$ cat src/rtl/swap_round_sequencer_pkg.sv
// Shared types and constants for the swap round sequencer.
// Contents:
//   BYTE_W       width of the permuted datum
//   swap_pair_t  one key-table entry (two bit positions to exchange)
//   seq_state_t  sequencer FSM states
package swap_pkg;

  localparam int unsigned BYTE_W = 8;

  typedef struct packed {
    logic [2:0] pos1;
    logic [2:0] pos2;
  } swap_pair_t;

  typedef enum logic [1:0] {
    IDLE = 2'd0,
    RUN  = 2'd1,
    DONE = 2'd2
  } seq_state_t;

endpackage

$ cat src/rtl/swap_round_sequencer_if.sv
// Byte stream interface between source, swap round sequencer and downstream stages.
// Signals:
//   in_valid/in_ready     input handshake; in_data byte, in_decrypt direction
//   out_valid/out_ready   output handshake; out_data permuted byte
// Modports: master = environment side, slave = sequencer side.
interface swap_round_sequencer_if;
  import swap_pkg::*;

  logic              in_valid;
  logic              in_ready;
  logic [BYTE_W-1:0] in_data;
  logic              in_decrypt;
  logic              out_valid;
  logic              out_ready;
  logic [BYTE_W-1:0] out_data;

  modport master (
    output in_valid, in_data, in_decrypt, out_ready,
    input  in_ready, out_valid, out_data
  );

  modport slave (
    input  in_valid, in_data, in_decrypt, out_ready,
    output in_ready, out_valid, out_data
  );

endinterface

$ cat src/rtl/swap_round_sequencer_bit_pair_swap.sv
// Combinational exchange of two bit positions within a byte.
// Ports:
//   byte_in   source byte
//   pos1      first bit position
//   pos2      second bit position
//   byte_out  byte_in with bits pos1 and pos2 exchanged (unchanged if pos1 == pos2)
module bit_pair_swap
  import swap_pkg::*;
(
  input  logic [BYTE_W-1:0] byte_in,
  input  logic [2:0]        pos1,
  input  logic [2:0]        pos2,
  output logic [BYTE_W-1:0] byte_out
);

  always_comb begin
    byte_out       = byte_in;
    byte_out[pos1] = byte_in[pos2];
    byte_out[pos2] = byte_in[pos1];
  end

endmodule

$ cat src/rtl/swap_round_sequencer.sv
// One permutation round: applies a programmable chain of bit-pair swaps to a byte,
// one swap per clock, forward order for encrypt and reverse order for decrypt.
// Ports:
//   clk, rst          clock and asynchronous active-high reset
//   bus               byte stream interface (slave modport)
//   key_we/key_idx    key-table write strobe and entry index (honoured in IDLE only)
//   key_pos1/key_pos2 bit positions written into the entry
//   busy              high while a round is in RUN or DONE
//   byte_count        completed output handshakes (only with SWAP_BYTE_COUNT_EN)
// Build option: define SWAP_BYTE_COUNT_EN to add the byte_count output.
module swap_round_sequencer
  import swap_pkg::*;
#(
  parameter int unsigned NUM_SWAPS = 8,
  parameter int unsigned IDX_W     = (NUM_SWAPS > 1) ? $clog2(NUM_SWAPS) : 1
) (
  input  logic                   clk,
  input  logic                   rst,
  swap_round_sequencer_if.slave  bus,
  input  logic                   key_we,
  input  logic [IDX_W-1:0]       key_idx,
  input  logic [2:0]             key_pos1,
  input  logic [2:0]             key_pos2,
  output logic                   busy
`ifdef SWAP_BYTE_COUNT_EN
  ,
  output logic [15:0]            byte_count
`endif
);

  localparam logic [IDX_W-1:0] LastStep = IDX_W'(NUM_SWAPS - 1);

  seq_state_t        state_q, state_d;
  logic [BYTE_W-1:0] work_q, work_d;
  logic [IDX_W-1:0]  step_q, step_d;
  logic              dir_q, dir_d;
  swap_pair_t        table_q [NUM_SWAPS];
  logic [BYTE_W-1:0] swapped;
  logic              accept;
  logic              key_commit;

  bit_pair_swap u_swap (
    .byte_in  (work_q),
    .pos1     (table_q[step_q].pos1),
    .pos2     (table_q[step_q].pos2),
    .byte_out (swapped)
  );

  assign accept     = (state_q == IDLE) && bus.in_valid;
  assign key_commit = (state_q == IDLE) && key_we && (32'(key_idx) < NUM_SWAPS);

  always_comb begin
    state_d = state_q;
    work_d  = work_q;
    step_d  = step_q;
    dir_d   = dir_q;
    unique case (state_q)
      IDLE: begin
        if (bus.in_valid) begin
          work_d  = bus.in_data;
          dir_d   = bus.in_decrypt;
          step_d  = bus.in_decrypt ? LastStep : '0;
          state_d = RUN;
        end
      end
      RUN: begin
        work_d = swapped;
        if (!dir_q) begin
          if (step_q == LastStep) state_d = DONE;
          else                    step_d  = step_q + 1'b1;
        end else begin
          if (step_q == '0) state_d = DONE;
          else              step_d  = step_q - 1'b1;
        end
      end
      DONE: begin
        if (bus.out_ready) state_d = IDLE;
      end
      default: state_d = IDLE;
    endcase
  end

  always_ff @(posedge clk or posedge rst) begin
    if (rst) begin
      state_q <= IDLE;
      work_q  <= '0;
      step_q  <= '0;
      dir_q   <= 1'b0;
    end else begin
      state_q <= state_d;
      work_q  <= work_d;
      step_q  <= step_d;
      dir_q   <= dir_d;
    end
  end

  // A write in the accept cycle lands before the first RUN read, so the round sees it.
  always_ff @(posedge clk or posedge rst) begin
    if (rst) begin
      for (int i = 0; i < int'(NUM_SWAPS); i++) table_q[i] <= '0;
    end else if (key_commit) begin
      table_q[key_idx] <= '{pos1: key_pos1, pos2: key_pos2};
    end
  end

  assign bus.in_ready  = (state_q == IDLE);
  assign bus.out_valid = (state_q == DONE);
  assign bus.out_data  = (state_q == DONE) ? work_q : '0;
  assign busy          = (state_q != IDLE);

  logic unused_accept;
  assign unused_accept = accept;

`ifdef SWAP_BYTE_COUNT_EN
  logic [15:0] count_q;
  always_ff @(posedge clk or posedge rst) begin
    if (rst)                                 count_q <= '0;
    else if ((state_q == DONE) && bus.out_ready) count_q <= count_q + 16'd1;
  end
  assign byte_count = count_q;
`endif

endmodule

$ cat src/flat_wrapper.sv
// flat-port wrapper written by rule: the top's interface ports become plain ports
module swap_round_sequencer_flat import swap_pkg::*;
#(
  parameter int unsigned NUM_SWAPS = 8,
  parameter int unsigned IDX_W     = (NUM_SWAPS > 1) ? $clog2(NUM_SWAPS) : 1
)
  (clk, rst, key_we, key_idx, key_pos1, key_pos2, busy, bus_in_valid, bus_in_data, bus_in_decrypt, bus_out_ready, bus_in_ready, bus_out_valid, bus_out_data);
  swap_round_sequencer_if bus_i ();
  input  logic clk;
  input  logic rst;
  input  logic key_we;
  input  logic [IDX_W-1:0] key_idx;
  input  logic [2:0] key_pos1;
  input  logic [2:0] key_pos2;
  output logic busy;
  input wire logic [$bits(bus_i.in_valid)-1:0] bus_in_valid;
  input wire logic [$bits(bus_i.in_data)-1:0] bus_in_data;
  input wire logic [$bits(bus_i.in_decrypt)-1:0] bus_in_decrypt;
  input wire logic [$bits(bus_i.out_ready)-1:0] bus_out_ready;
  output wire logic [$bits(bus_i.in_ready)-1:0] bus_in_ready;
  output wire logic [$bits(bus_i.out_valid)-1:0] bus_out_valid;
  output wire logic [$bits(bus_i.out_data)-1:0] bus_out_data;
  assign bus_i.in_valid = bus_in_valid;
  assign bus_i.in_data = bus_in_data;
  assign bus_i.in_decrypt = bus_in_decrypt;
  assign bus_i.out_ready = bus_out_ready;
  assign bus_in_ready = bus_i.in_ready;
  assign bus_out_valid = bus_i.out_valid;
  assign bus_out_data = bus_i.out_data;
  swap_round_sequencer #(.NUM_SWAPS(NUM_SWAPS), .IDX_W(IDX_W)) u_core (.clk(clk), .rst(rst), .bus(bus_i), .key_we(key_we), .key_idx(key_idx), .key_pos1(key_pos1), .key_pos2(key_pos2), .busy(busy));
endmodule
$ cat config.mk
export PLATFORM = ihp-sg13g2
export DESIGN_NAME = swap_round_sequencer_flat
export DESIGN_NICKNAME = d
export VERILOG_FILES = /design/src/rtl/swap_round_sequencer_pkg.sv /design/src/rtl/swap_round_sequencer_if.sv /design/src/rtl/swap_round_sequencer_bit_pair_swap.sv /design/src/rtl/swap_round_sequencer.sv /design/src/flat_wrapper.sv
export SDC_FILE = /design/constraint.sdc
export NUM_CORES = 1
export LEC_CHECK = 0
export BUFFER_PORTS_ARGS = -buffer_cell sg13g2_buf_2
export CORE_MARGIN = 20
export CORE_UTILIZATION = 30
export DETAILED_ROUTE_END_ITERATION = 10
export MAX_ROUTING_LAYER = Metal4
export PLACE_DENSITY = 0.56
export SLEW_MARGIN = 30
export SYNTH_ARGS = -nofsm -noshare
export SYNTH_HDL_FRONTEND = slang
export SYNTH_SLANG_ARGS = --single-unit
$ cat constraint.sdc
create_clock -name clk -period 1.6 [get_ports clk]
set_input_delay 0.16 -clock clk [delete_from_list [all_inputs] [get_ports clk]]
set_output_delay 0.16 -clock clk [all_outputs]
set_load 0.01 [all_outputs]
# Word level (Yosys, flattened, before mapping)
# Cells that the tools add are included.
# Widths: inputs -> output; s select.
# word_totals
reg_bits,62
inputBits,23
output_inout_bits,11
wordCells,83
# op_classes
add_sub_neg,2
magnitude_cmp,7
n_eq_ne,9
mux,31
bitwise,2
n_reduce_logical,12
# ops
op,n
$bwmux 48,1
$bmux 6 s3,1
$demux 6 s3,1
$mux 6,3
$bwmux 8,2
$mux 8,2
$pmux 8 s2,1
$mux 3,5
$mux 2,5
$ge 4x4->1 const B,2
$lt 3x4->1 const B,2
$not 3->4,2
$reduce_and 4->1,2
$bmux 1 s3,2
$demux 1 s3,2
$ge 3x1->1 const B,2
$ne 3x3->1 const B,2
$pmux 2 s3,1
$pmux 3 s2,1
$logic_and 1x1->1,4
$lt 4x1->1 const B,1
$mux 1,4
$ne 2x2->1 const B,2
$reduce_and 2->1,2
other kinds (10),11

# Depth between registers and ports, before layout
# Gate-level depths: netlist (run 1).
# logic_depth
word_depth,11
mapped_depth,11
ltp_nobuf,7

# By module
# A second synthesis (run 1) with hierarchy kept.
# hier_totals
hier_cells,321
area_unflattened_um2,6375.3
# modules_own_cells
module,n_inst,cells_per_inst,area_each_um2
swap_round_sequencer,1,235,5515.4
bit_pair_swap,1,86,860.0

# Worst setup path after synthesis (run 1)
# No wires, ideal clock.
# synth_timing
path_kind,register to register
startpoint,register u_core.step_q[0]
endpoint,register u_core.work_q[3]
arrival_ns,1.368
setup_slack_ns,0.106
path_stages_with_launch,10
n_path_buf,2
synth_period_minus_slack_ns,1.494
path_cell_list,dfrbpq_1 > buf_16 > mux4_1 > mux2_2 > mux2_1 > o21ai_1 > or4_1 > buf_4 > a221oi_1 > a21oi_1
# synth_via
elab_chain_len,11
# synth_lines
item,line_no,rtl
start: declaration,swap_round_sequencer.sv:35,"logic [IDX_W-1:0] step_q, step_d;"
start signal: assignment,swap_round_sequencer.sv:92,step_q <= step_d;
$not 3->4 (not written as such) *,"swap_round_sequencer.sv:44, swap_round_sequencer.sv:45",
$bmux 6 s3 *,"swap_round_sequencer.sv:44, swap_round_sequencer.sv:45",
$mux 6 (not written as such) * (2 in series),swap_round_sequencer.sv:44,".pos1 (table_q[step_q].pos1),"
$lt 3x4->1 (not written as such) / $ge 3x1->1 (equally long branches),swap_round_sequencer_bit_pair_swap.sv:18,byte_out[pos1] = byte_in[pos2];
$logic_and 1x1->1 (not written as such),swap_round_sequencer_bit_pair_swap.sv:18,
$mux 1 (not written as such),swap_round_sequencer_bit_pair_swap.sv:18,
$demux 1 s3,swap_round_sequencer_bit_pair_swap.sv:18,
$bwmux 8,swap_round_sequencer_bit_pair_swap.sv:18,
$bwmux 8 *,swap_round_sequencer_bit_pair_swap.sv:19,byte_out[pos2] = byte_in[pos1];
$pmux 8 s2 *,swap_round_sequencer.sv:57,unique case (state_q)
end signal: assignment,swap_round_sequencer.sv:91,work_q <= work_d;
end: declaration,swap_round_sequencer.sv:34,"logic [BYTE_W-1:0] work_q, work_d;"
# Mark *: on every way between the ends. The rest lies on a longest branch, timed or not. The select of a mux whose other input is x is not followed.
# A chain may end at the register's enable or synchronous reset.

# Final worst setup path (run 1)
# layout_timing
startpoint,register u_core.step_q[0]
endpoint,register u_core.work_q[0]
# The elaborated chain is that of the path after synthesis.

==> flow_summary.yaml, run 1 <==
clock_network:
  cts_buffer_depth: 2
  ctsRootBufferMaster: "buf_8"
  clock_sinks: 62
  clk_latency_ps: 290
  cts_made_buffers: 17
  hold_buffers: 0
  clkSlewWorstSetupHoldPaths_ps: 30
  cts_max_level: 4
  cts_tree: "built"
drt:
  viasPerCell: 6.53
  dr_total_vias: 2736
  drc: 0
  first_iter_violations: 184
  ant_nets: 0
  wl_mm: 13.0
  wire_per_inst_um: 31.0
  drt_pass1_iterations: 4
worst_setup_path:
  cp.required_ps: 1750
  start_kind: "register"
  endpoint: "u_core.work_q[0]"
  reg2reg_to: "u_core.work_q[0]"
  rr_startpoint: "u_core.step_q[0]"
  r2r_setup_slack_ps: -10
  cp-startpoint: "u_core.step_q[0]"
  cp.arrival_ps: 1760
  critPathMaxFanout: 4
  path_class: "register to register"
  r2r_cells: 9
  cp-end-kind: "register"
floorplanning:
  ioPinCount: 34
  die-area_um2: 34900
  coreArea_um2: 21000
  taps: 0
  start_util_pct: 30.8
  die_y_um: 187
  die_w_um: 187
  rows: 38
global_routing:
  overflow: 0
  grtUsageTotal_pct: 7.23
  antenna_found_initial: 0
  grt_pass1_wl_mm: 20.1
  grt_max_degree: 17
  first_global_vias: 2982
min_path:
  hold_path_class: "primary input to register"
  hold_start: "bus_out_ready"
synth:
  synth_cells: 321
  avgSynthCellArea_um2: 20.2
  ys_seq_area_share_pct: 46.9
  ys.flop_type: "dfrbpq_1"
  synth_nets: 344
  ys_types: 31
  syn_area_um2: 6480
  yosysWarnings: 1
  ys_seq_elements: 62
status:
  status: "complete, but fails checks"
  violations: "fanout limit, setup timing"
finish:
  seq_area_um2: 3040
  fin_nets: 442
  diodes: 0
  multi_input_area_um2: 3050
  fin_area_um2: 7860
  final_cells: 419
  drive_gt1_share_pct: 18.4
  fillCellCount: 1298
  syn_to_final_growth_pct: 21.3
sta:
  clock_skew_ps: 5.03
  setup_violations: 1
  slew_headroom_pct: 86.0
  tns_ps: -13.2
  hold_slack_ps: 61.2
  max_freq_mhz: 620
  rsz0062_at_grt: "yes"
  period_share_pct: 101
  drv_slew: 0
  layout_min_cycle_time_ps: 1610
  drv_fanout: 1
  hold_viol_final: 0
  setup_ws_ps: -13.2
  max_slew.worst_pin.slew_ps: 350
placed_design:
  dp_cells: 394
  io_buffers: 33
  postPlaceCellArea_um2: 6970
  dp_hpwl_mm: 9.94
  routabilityCongestion: 0.597
job:
  cap_violations: 0
==> through the flow <==
step	setup slack [ps]	utilization, %
after floorplan	106	-
after global placement	-56.1	33.2
after detailed placement	-167	33.2
after CTS	-24.4	37.0
after global routing	-107	37.4
final	-13.2	37.4
==> logic make-up (layout without fill, tap and decap cells) <==
| kind of cell | after synthesis | count (layout) | synth area share [%] |
|---|---|---|---|
| and+or+nand+nor | 109 | 109 | 15.2 |
| muxes | 74 | 74 | 25.4 |
| DFF | 62 | 62 | 46.9 |
| AOI/OAI and AO/OA | 39 | 39 | 6.16 |
| buffers and inverters | 37 | 135 | 6.36 |
==> sequential cells by signal, summed over array words and instances, names as in the netlist <==
name            count
u_core.dir_q        1
u_core.state_q      2
u_core.step_q       3
u_core.table_q     48
u_core.work_q       8
==> synthesized netlist by cell type (10+ instances only) <==
cell type	number	area (um2)
dfrbpq_1	62	3040
mux2_1	56	1020
nor2_1	25	181
nand2_1	19	138
inv_1	16	87.1
o21ai_1	16	145
mux4_1	15	572
nand3_1	13	118
nor3_1	13	118
a21oi_1	10	90.7
buf_1	10	72.6
nor2b_1	10	90.7
==> how the worst min path moves through the flow <==
stage,end,slack (ps),cells past startpoint
floorplan,u_core.dir_q,270,2
global placement,u_core.dir_q,290,2
detailed placement,u_core.dir_q,290,2
CTS,u_core.work_q[2],50,3
global route,u_core.state_q[1],60,3
finish,u_core.state_q[1],60,3
==> final cells by class <==
class | instances | share of cell area (%)
Multi-Input combinational cell | 222 | 38.8
Timing Repair Buffer | 100 | 11.7
Sequential cell | 62 | 38.7
Clock buffer | 17 | 9.54
Inverter | 16 | 1.13
Clock inverter | 2 | 0.139
==> metal layers <==
| metal | share of wire (%) | routed length (um) | global-route usage (%) | vias to the layer above |
|---|---|---|---|---|
| Metal5 | 0 | 0 | - | - |
| Metal3 | 51 | 6560 | 9.29 | 49 |
| Metal4 | 2.1 | 275 | 0 | 0 |
| Metal2 | 47 | 6150 | 11.8 | 1261 |
| Metal1 | - | - | - | 1426 |
==> critical path, stage by stage (launching register included) <==
cell and delay [ps]:
dfrbpq_2 210, buf_8 90, mux4_1 210, mux2_2 170, mux4_1 230, inv_2 30, a221oi_1 160, buf_2 150
nand3_1 90, a221oi_1 130
==> placed cells by master, fill, tap and decap left out, drive strengths merged <==
cell and instances:
o21ai 16, or4 1, nor2 26, a221oi 5, nor4 4, a22oi 6
nand2b 5, and4 1, and2 5, mux2 59, nor2b 10, mux4 15
and3 1, or2 1, inv 18, nand3 13, a21o 2, buf 117
nand2 19, nand3b 5, nand4 5, nor3 13, a21oi 10, dfrbpq 62
==> repair_timing <==
action                     CTS  global route
setup buffers                3             4
pin swaps                    3             8
setup endpoints to repair    8             8
gates resized for setup      7             7
Power of run 1 is left out: the tool's default activity adds up to more than one toggle a clock period on the data nets, which glitch-free logic cannot reach.
==> inputs of run 2 (changes only) <==
Settings changed: SYNTH_HIERARCHICAL set to 1.
==> flow_summary.yaml, run 2 <==
job:
  cap_violations: 0
finish:
  seq_area_um2: 3040
  multi_input_area_um2: 3150
  fillCellCount: 1226
  final_cell_mix: "dfrbpq_1, buf_1, mux2_1"
  syn_to_final_growth_pct: 25.5
  largest_reg_flops: 48
  layout_commonest_cell: "dfrbpq_1"
  reg_top3: "u_core/table_q x48, u_core/work_q x8, u_core/step_q x3"
  fin_nets: 453
  fin_area_um2: 8000
  diodes: 0
  top_register: "u_core/table_q"
  drive_gt1_share_pct: 22.8
drt:
  ant_nets: 0
  drc: 0
  wire_per_inst_um: 28.6
  viasPerCell: 6.43
  drt_pass1_iterations: 4
  dr_total_vias: 2763
  first_iter_violations: 130
  wl_mm: 12.3
sta:
  setup_violations: 8
  slew_headroom_pct: 82.9
  rsz0062_at_grt: "yes"
  clock_skew_ps: 3.76
  max_freq_mhz: 583
  drv_fanout: 1
  layout_min_cycle_time_ps: 1720
  hold_viol_final: 0
  drv_slew: 0
  period_share_pct: 107
  setup_ws_ps: -115
  max_slew.worst_pin.slew_ps: 428
global_routing:
  grtUsageTotal_pct: 6.74
  grt_pass1_wl_mm: 18.8
  grt_max_degree: 17
  first_global_vias: 2823
  antenna_found_initial: 0
  overflow: 0
synth:
  yosysWarnings: 5
  ys_top_cells_by_count: "dfrbpq_1, mux2_1, nand2_1"
  synth_cells: 321
  netlist.area_leader.share_pct: 47.6
  yosys.area.top_type: "dfrbpq_1"
  ys_top_cells_by_area: "dfrbpq_1, mux2_1, mux4_1"
  synth_nets: 344
  ys_seq_elements: 62
  avgSynthCellArea_um2: 19.9
  yosysMostFrequentCell: "dfrbpq_1"
  ys_types: 33
  ys.flop_type: "dfrbpq_1"
  ys_seq_area_share_pct: 47.6
  syn_area_um2: 6380
clock_network:
  cts_tree: "built"
  clkSlewWorstSetupHoldPaths_ps: 30
  cts_buffer_depth: 2
  cts_made_buffers: 17
  ctsRootBufferMaster: "buf_8"
  clock_sinks: 62
  clk_latency_ps: 290
  cts_max_level: 4
placed_design:
  dp_hpwl_mm: 9.20
  pre_cts_ws_ps: -137
  io_buffers: 33
  postPlaceCellArea_um2: 7010
  routabilityCongestion: 0.599
floorplanning:
  ioPinCount: 34
  die_w_um: 186
  coreArea_um2: 20300
  die-area_um2: 34500
  start_util_pct: 31.3
  die_y_um: 186
  rows: 37
  taps: 0
worst_setup_path:
  cp-end-kind: "register"
  critPathMaxFanout: 6
  start_kind: "register"
  cp.arrival_ps: 1880
  cp.required_ps: 1760
  path_class: "register to register"
status:
  status: "complete, but fails checks"
  violations: "fanout limit, setup timing"
min_path:
  hold_path_class: "primary input to register"
[run 2: changes by cell type after synthesis, moves of 7 or more]
cell,delta
and2_1,+7
a22oi_1,+7
nor2_1,-17
inv_1,-7
nand2b_1,+7
o21ai_1,+9
a21oi_1,-7
nand2_1,+7
[run 2: metrics by stage]
stage          hold WS, ps  instances  util (%)  setup TNS (ps)
2_1_floorplan          285        321         -               0
3_3_place_gp           308        393      34.4            -578
3_5_place_dp           309        393      34.4            -811
4_1_cts               50.2        415      38.6            -546
5_1_grt               48.1        430      39.3           -1430
6_report              64.0        430      39.3            -666
[run 2: routing by layer]
layer	global-route usage [%]	wire, um
Metal5	-	0
Metal4	0	126
Metal3	8.37	5780
Metal2	11.4	6380
[run 2: cells by family after synthesis]
logic type / synth area share (%)
buffers and inverters: 3.79
DFF: 47.6
AOI/OAI and AO/OA: 7.48
and+or+nand+nor: 16.4
muxes: 24.2
xor gates and xnor gates: 0.455
[run 2: critical path, cell delays in order (launching register included)]
cell      delay, ps
dfrbpq_2        200
buf_8            90
mux4_1          220
mux2_2          180
nor2b_2         110
a221oi_1        180
a21oi_2          80
buf_1            90
buf_1            70
nor3_2          110
o21ai_1          90
a22oi_1         100
o21ai_1          70
[run 2: final cells by class]
cell class	instances	share of cell area, %
sequential	62	38.0
clock buffer	17	9.37
timing repair buffer	107	12.5
multi-input combinational	233	39.4
inverter	9	0.612
clock inverter	2	0.136
[run 2: path summary, 6_finish.rpt]
| path | startpoint | to | slack [ps] | cells past startpoint |
|---|---|---|---|---|
| setup / recovery | u_core/step_q[2] | u_core/work_q[6] | -120 | 12 |
| hold / removal | bus_out_ready | u_core/state_q[1] | 60 | 3 |
| setup reg to reg | u_core/step_q[2] | u_core/work_q[6] | -120 | 12 |
| hold reg to reg | u_core/table_q[37] | u_core/table_q[37] | 310 | 1 |
| max in group asynchronous | rst | u_core/work_q[4] | 980 | 4 |
| min in group asynchronous | rst | u_core/table_q[12] | 230 | 2 |
[run 2: repair_timing]
action,in CTS,in global routing
hold buffers,0,0
setup buffers,4,16
gates resized for setup,12,9
setup endpoints to repair,8,8
pin swaps,12,13
Power of run 2 is left out for the same reason.
==> inputs of run 3 (changes only) <==
Settings changed: ABC_AREA set to 1, HOLD_SLACK_MARGIN set to 0.03.
==> flow_summary.yaml, run 3 <==
drt:
  dr_total_vias: 3439
  ant_nets: 0
  wl_mm: 13.2
  first_iter_violations: 93
  viasPerCell: 5.79
  dr_wl_metal4_um: 142
  drt_pass1_iterations: 4
  metal2_length_mm: 6.74
  wl_metal3_mm: 6.28
  drc: 0
  wire_per_inst_um: 22.2
sta:
  drv_fanout: 1
  rsz0062_at_grt: "yes"
  hold_viol_final: 0
  slew_headroom_pct: 86.2
  setup_ws_ps: -178
  setup_violations: 8
  period_share_pct: 111
  tns_ps: -1250
  drv_slew: 0
  max_slew.worst_pin.slew_ps: 345
  clock_skew_ps: 11.1
  layout_min_cycle_time_ps: 1780
  max_freq_mhz: 562
synth:
  synth_nets: 503
  avgSynthCellArea_um2: 13.7
  ys_top_cells_by_count: "nand2_1, o21ai_1, dfrbpq_1"
  ys_top_cells_by_area: "dfrbpq_1, o21ai_1, nand2_1"
  yosysWarnings: 5
  ys_types: 24
  netlist.area_leader.share_pct: 46.3
  yosysMostFrequentCell: "nand2_1"
  ys_seq_elements: 62
  ys_seq_area_share_pct: 46.3
  syn_area_um2: 6570
  yosys.area.top_type: "dfrbpq_1"
  ys.flop_type: "dfrbpq_1"
  synth_cells: 480
worst_setup_path:
  cp.arrival_ps: 1950
  path_class: "register to register"
  cp.required_ps: 1770
  r2r_setup_slack_ps: -180
  cpPeakStageDelay_ps: 260
  critPathMaxFanout: 5
  worst-path-buf-inv: 5
  cp_slowest_cell: "dfrbpq_2"
  start_kind: "register"
  path_delay_family: "simple AND/OR/NAND/NOR gates"
  crit_chain: "buf_8, buf_1, nand2_1, o21ai_1, a22oi_1, o21ai_1, buf_8, inv_8, nor3_2, nand2_1, nand2_1, nor2_1, nand2_2, buf_4, nor2b_1, a21oi_2, nand2b_1, o21ai_1, a21oi_1"
  cp-end-kind: "register"
global_routing:
  grtUsageTotal_pct: 7.09
  antenna_found_initial: 0
  overflow: 0
  grt_pass1_wl_mm: 21.3
  first_global_vias: 3515
  grt_max_degree: 17
clock_network:
  cts_buffer_depth: 2
  clock_sinks: 62
  cts_tree: "built"
  cts_max_level: 4
  cts_made_buffers: 17
  clk_latency_ps: 300
  clkSlewWorstSetupHoldPaths_ps: 30
  ctsRootBufferMaster: "buf_8"
floorplanning:
  coreArea_um2: 21200
  taps: 0
  start_util_pct: 31.0
  rows: 38
  die_w_um: 188
  ioPinCount: 34
  die_y_um: 188
  die-area_um2: 35300
job:
  cap_violations: 0
placed_design:
  pre_cts_ws_ps: -286
  dp_hpwl_mm: 10.0
  io_buffers: 33
  routabilityCongestion: 0.641
finish:
  syn_to_final_growth_pct: 29.1
  reg_top3: "u_core/table_q x48, u_core/work_q x8, u_core/step_q x3"
  top_register: "u_core/table_q"
  final_cell_mix: "nand2_1, o21ai_1, dfrbpq_1"
  largest_reg_flops: 48
  drive_gt1_share_pct: 22.6
  fin_nets: 617
  fillCellCount: 1356
  diodes: 0
min_path:
  hold_path_class: "primary input to register"
status:
  status: "complete, but fails checks"
  violations: "fanout limit, setup timing"
run 3: cell types whose count changed after synthesis, moves of 24 or more:
cell	before	now
a21oi_1	3	27
inv_1	9	46
mux2_1	60	0
nand2_1	26	104
nor2_1	8	33
o21ai_1	25	91
run 3: layer usage:
layer | part of all wire (%) | GRT usage, %
Metal5 | 0 | -
Metal4 | 1.1 | 0
Metal3 | 48 | 9.14
Metal2 | 51 | 11.5
run 3: worst min-delay path, delay by kind of cell:
| family | cells | cell delay, ps |
|---|---|---|
| compound gates | 1 | 60 |
| buf+inv | 2 | 100 |
run 3: cell type report:
cell class	instances	area [um2]	share of cell area (%)
Sequential cell	62	3040	35.9
Clock inverter	2	10.9	0.128
Timing Repair Buffer	117	1230	14.5
Inverter	53	347	4.09
Clock buffer	17	749	8.84
Multi-Input combinational cell	343	3100	36.6
run 3: per-stage QoR:
step | cells | util (%) | hold WS (ps) | area (um2)
after global placement | 560 | 34.6 | 278 | 7310
after global routing | 594 | 40.0 | 65.9 | 8480
after detailed placement | 560 | 34.6 | 281 | 7310
after floorplan | 480 | - | 242 | 6720
after CTS | 586 | 38.7 | 58.7 | 8190
final | 594 | 40.0 | 67.5 | 8480
run 3: final timing paths:
check / start / cells after the start / end
worst max-delay path: u_core/step_q[2] / 19 / u_core/work_q[6]
min in group asynchronous: rst / 2 / u_core/table_q[22]
max in group asynchronous: rst / 4 / u_core/table_q[13]
worst max register to register: u_core/step_q[2] / 19 / u_core/work_q[6]
worst min register to register: u_core/table_q[25] / 2 / u_core/table_q[25]
worst min-delay path: bus_in_decrypt / 3 / u_core/dir_q
run 3: timing repair:
item,CTS,global route
setup buffers,6,8
endpoints found under the setup margin,8,8
hold endpoints to repair,1,0
gates resized for setup,9,37
pin swaps,14,26
hold buffers,1,0
run 3: logic make-up after synthesis:
| family | synth area share (%) |
|---|---|
| flip-flops | 46.3 |
| AO/OA/AOI/OAI | 19.7 |
| AND/OR/NAND/NOR | 25.3 |
| buffers and inverters | 8.76 |
Power of run 3 is left out for the same reason.
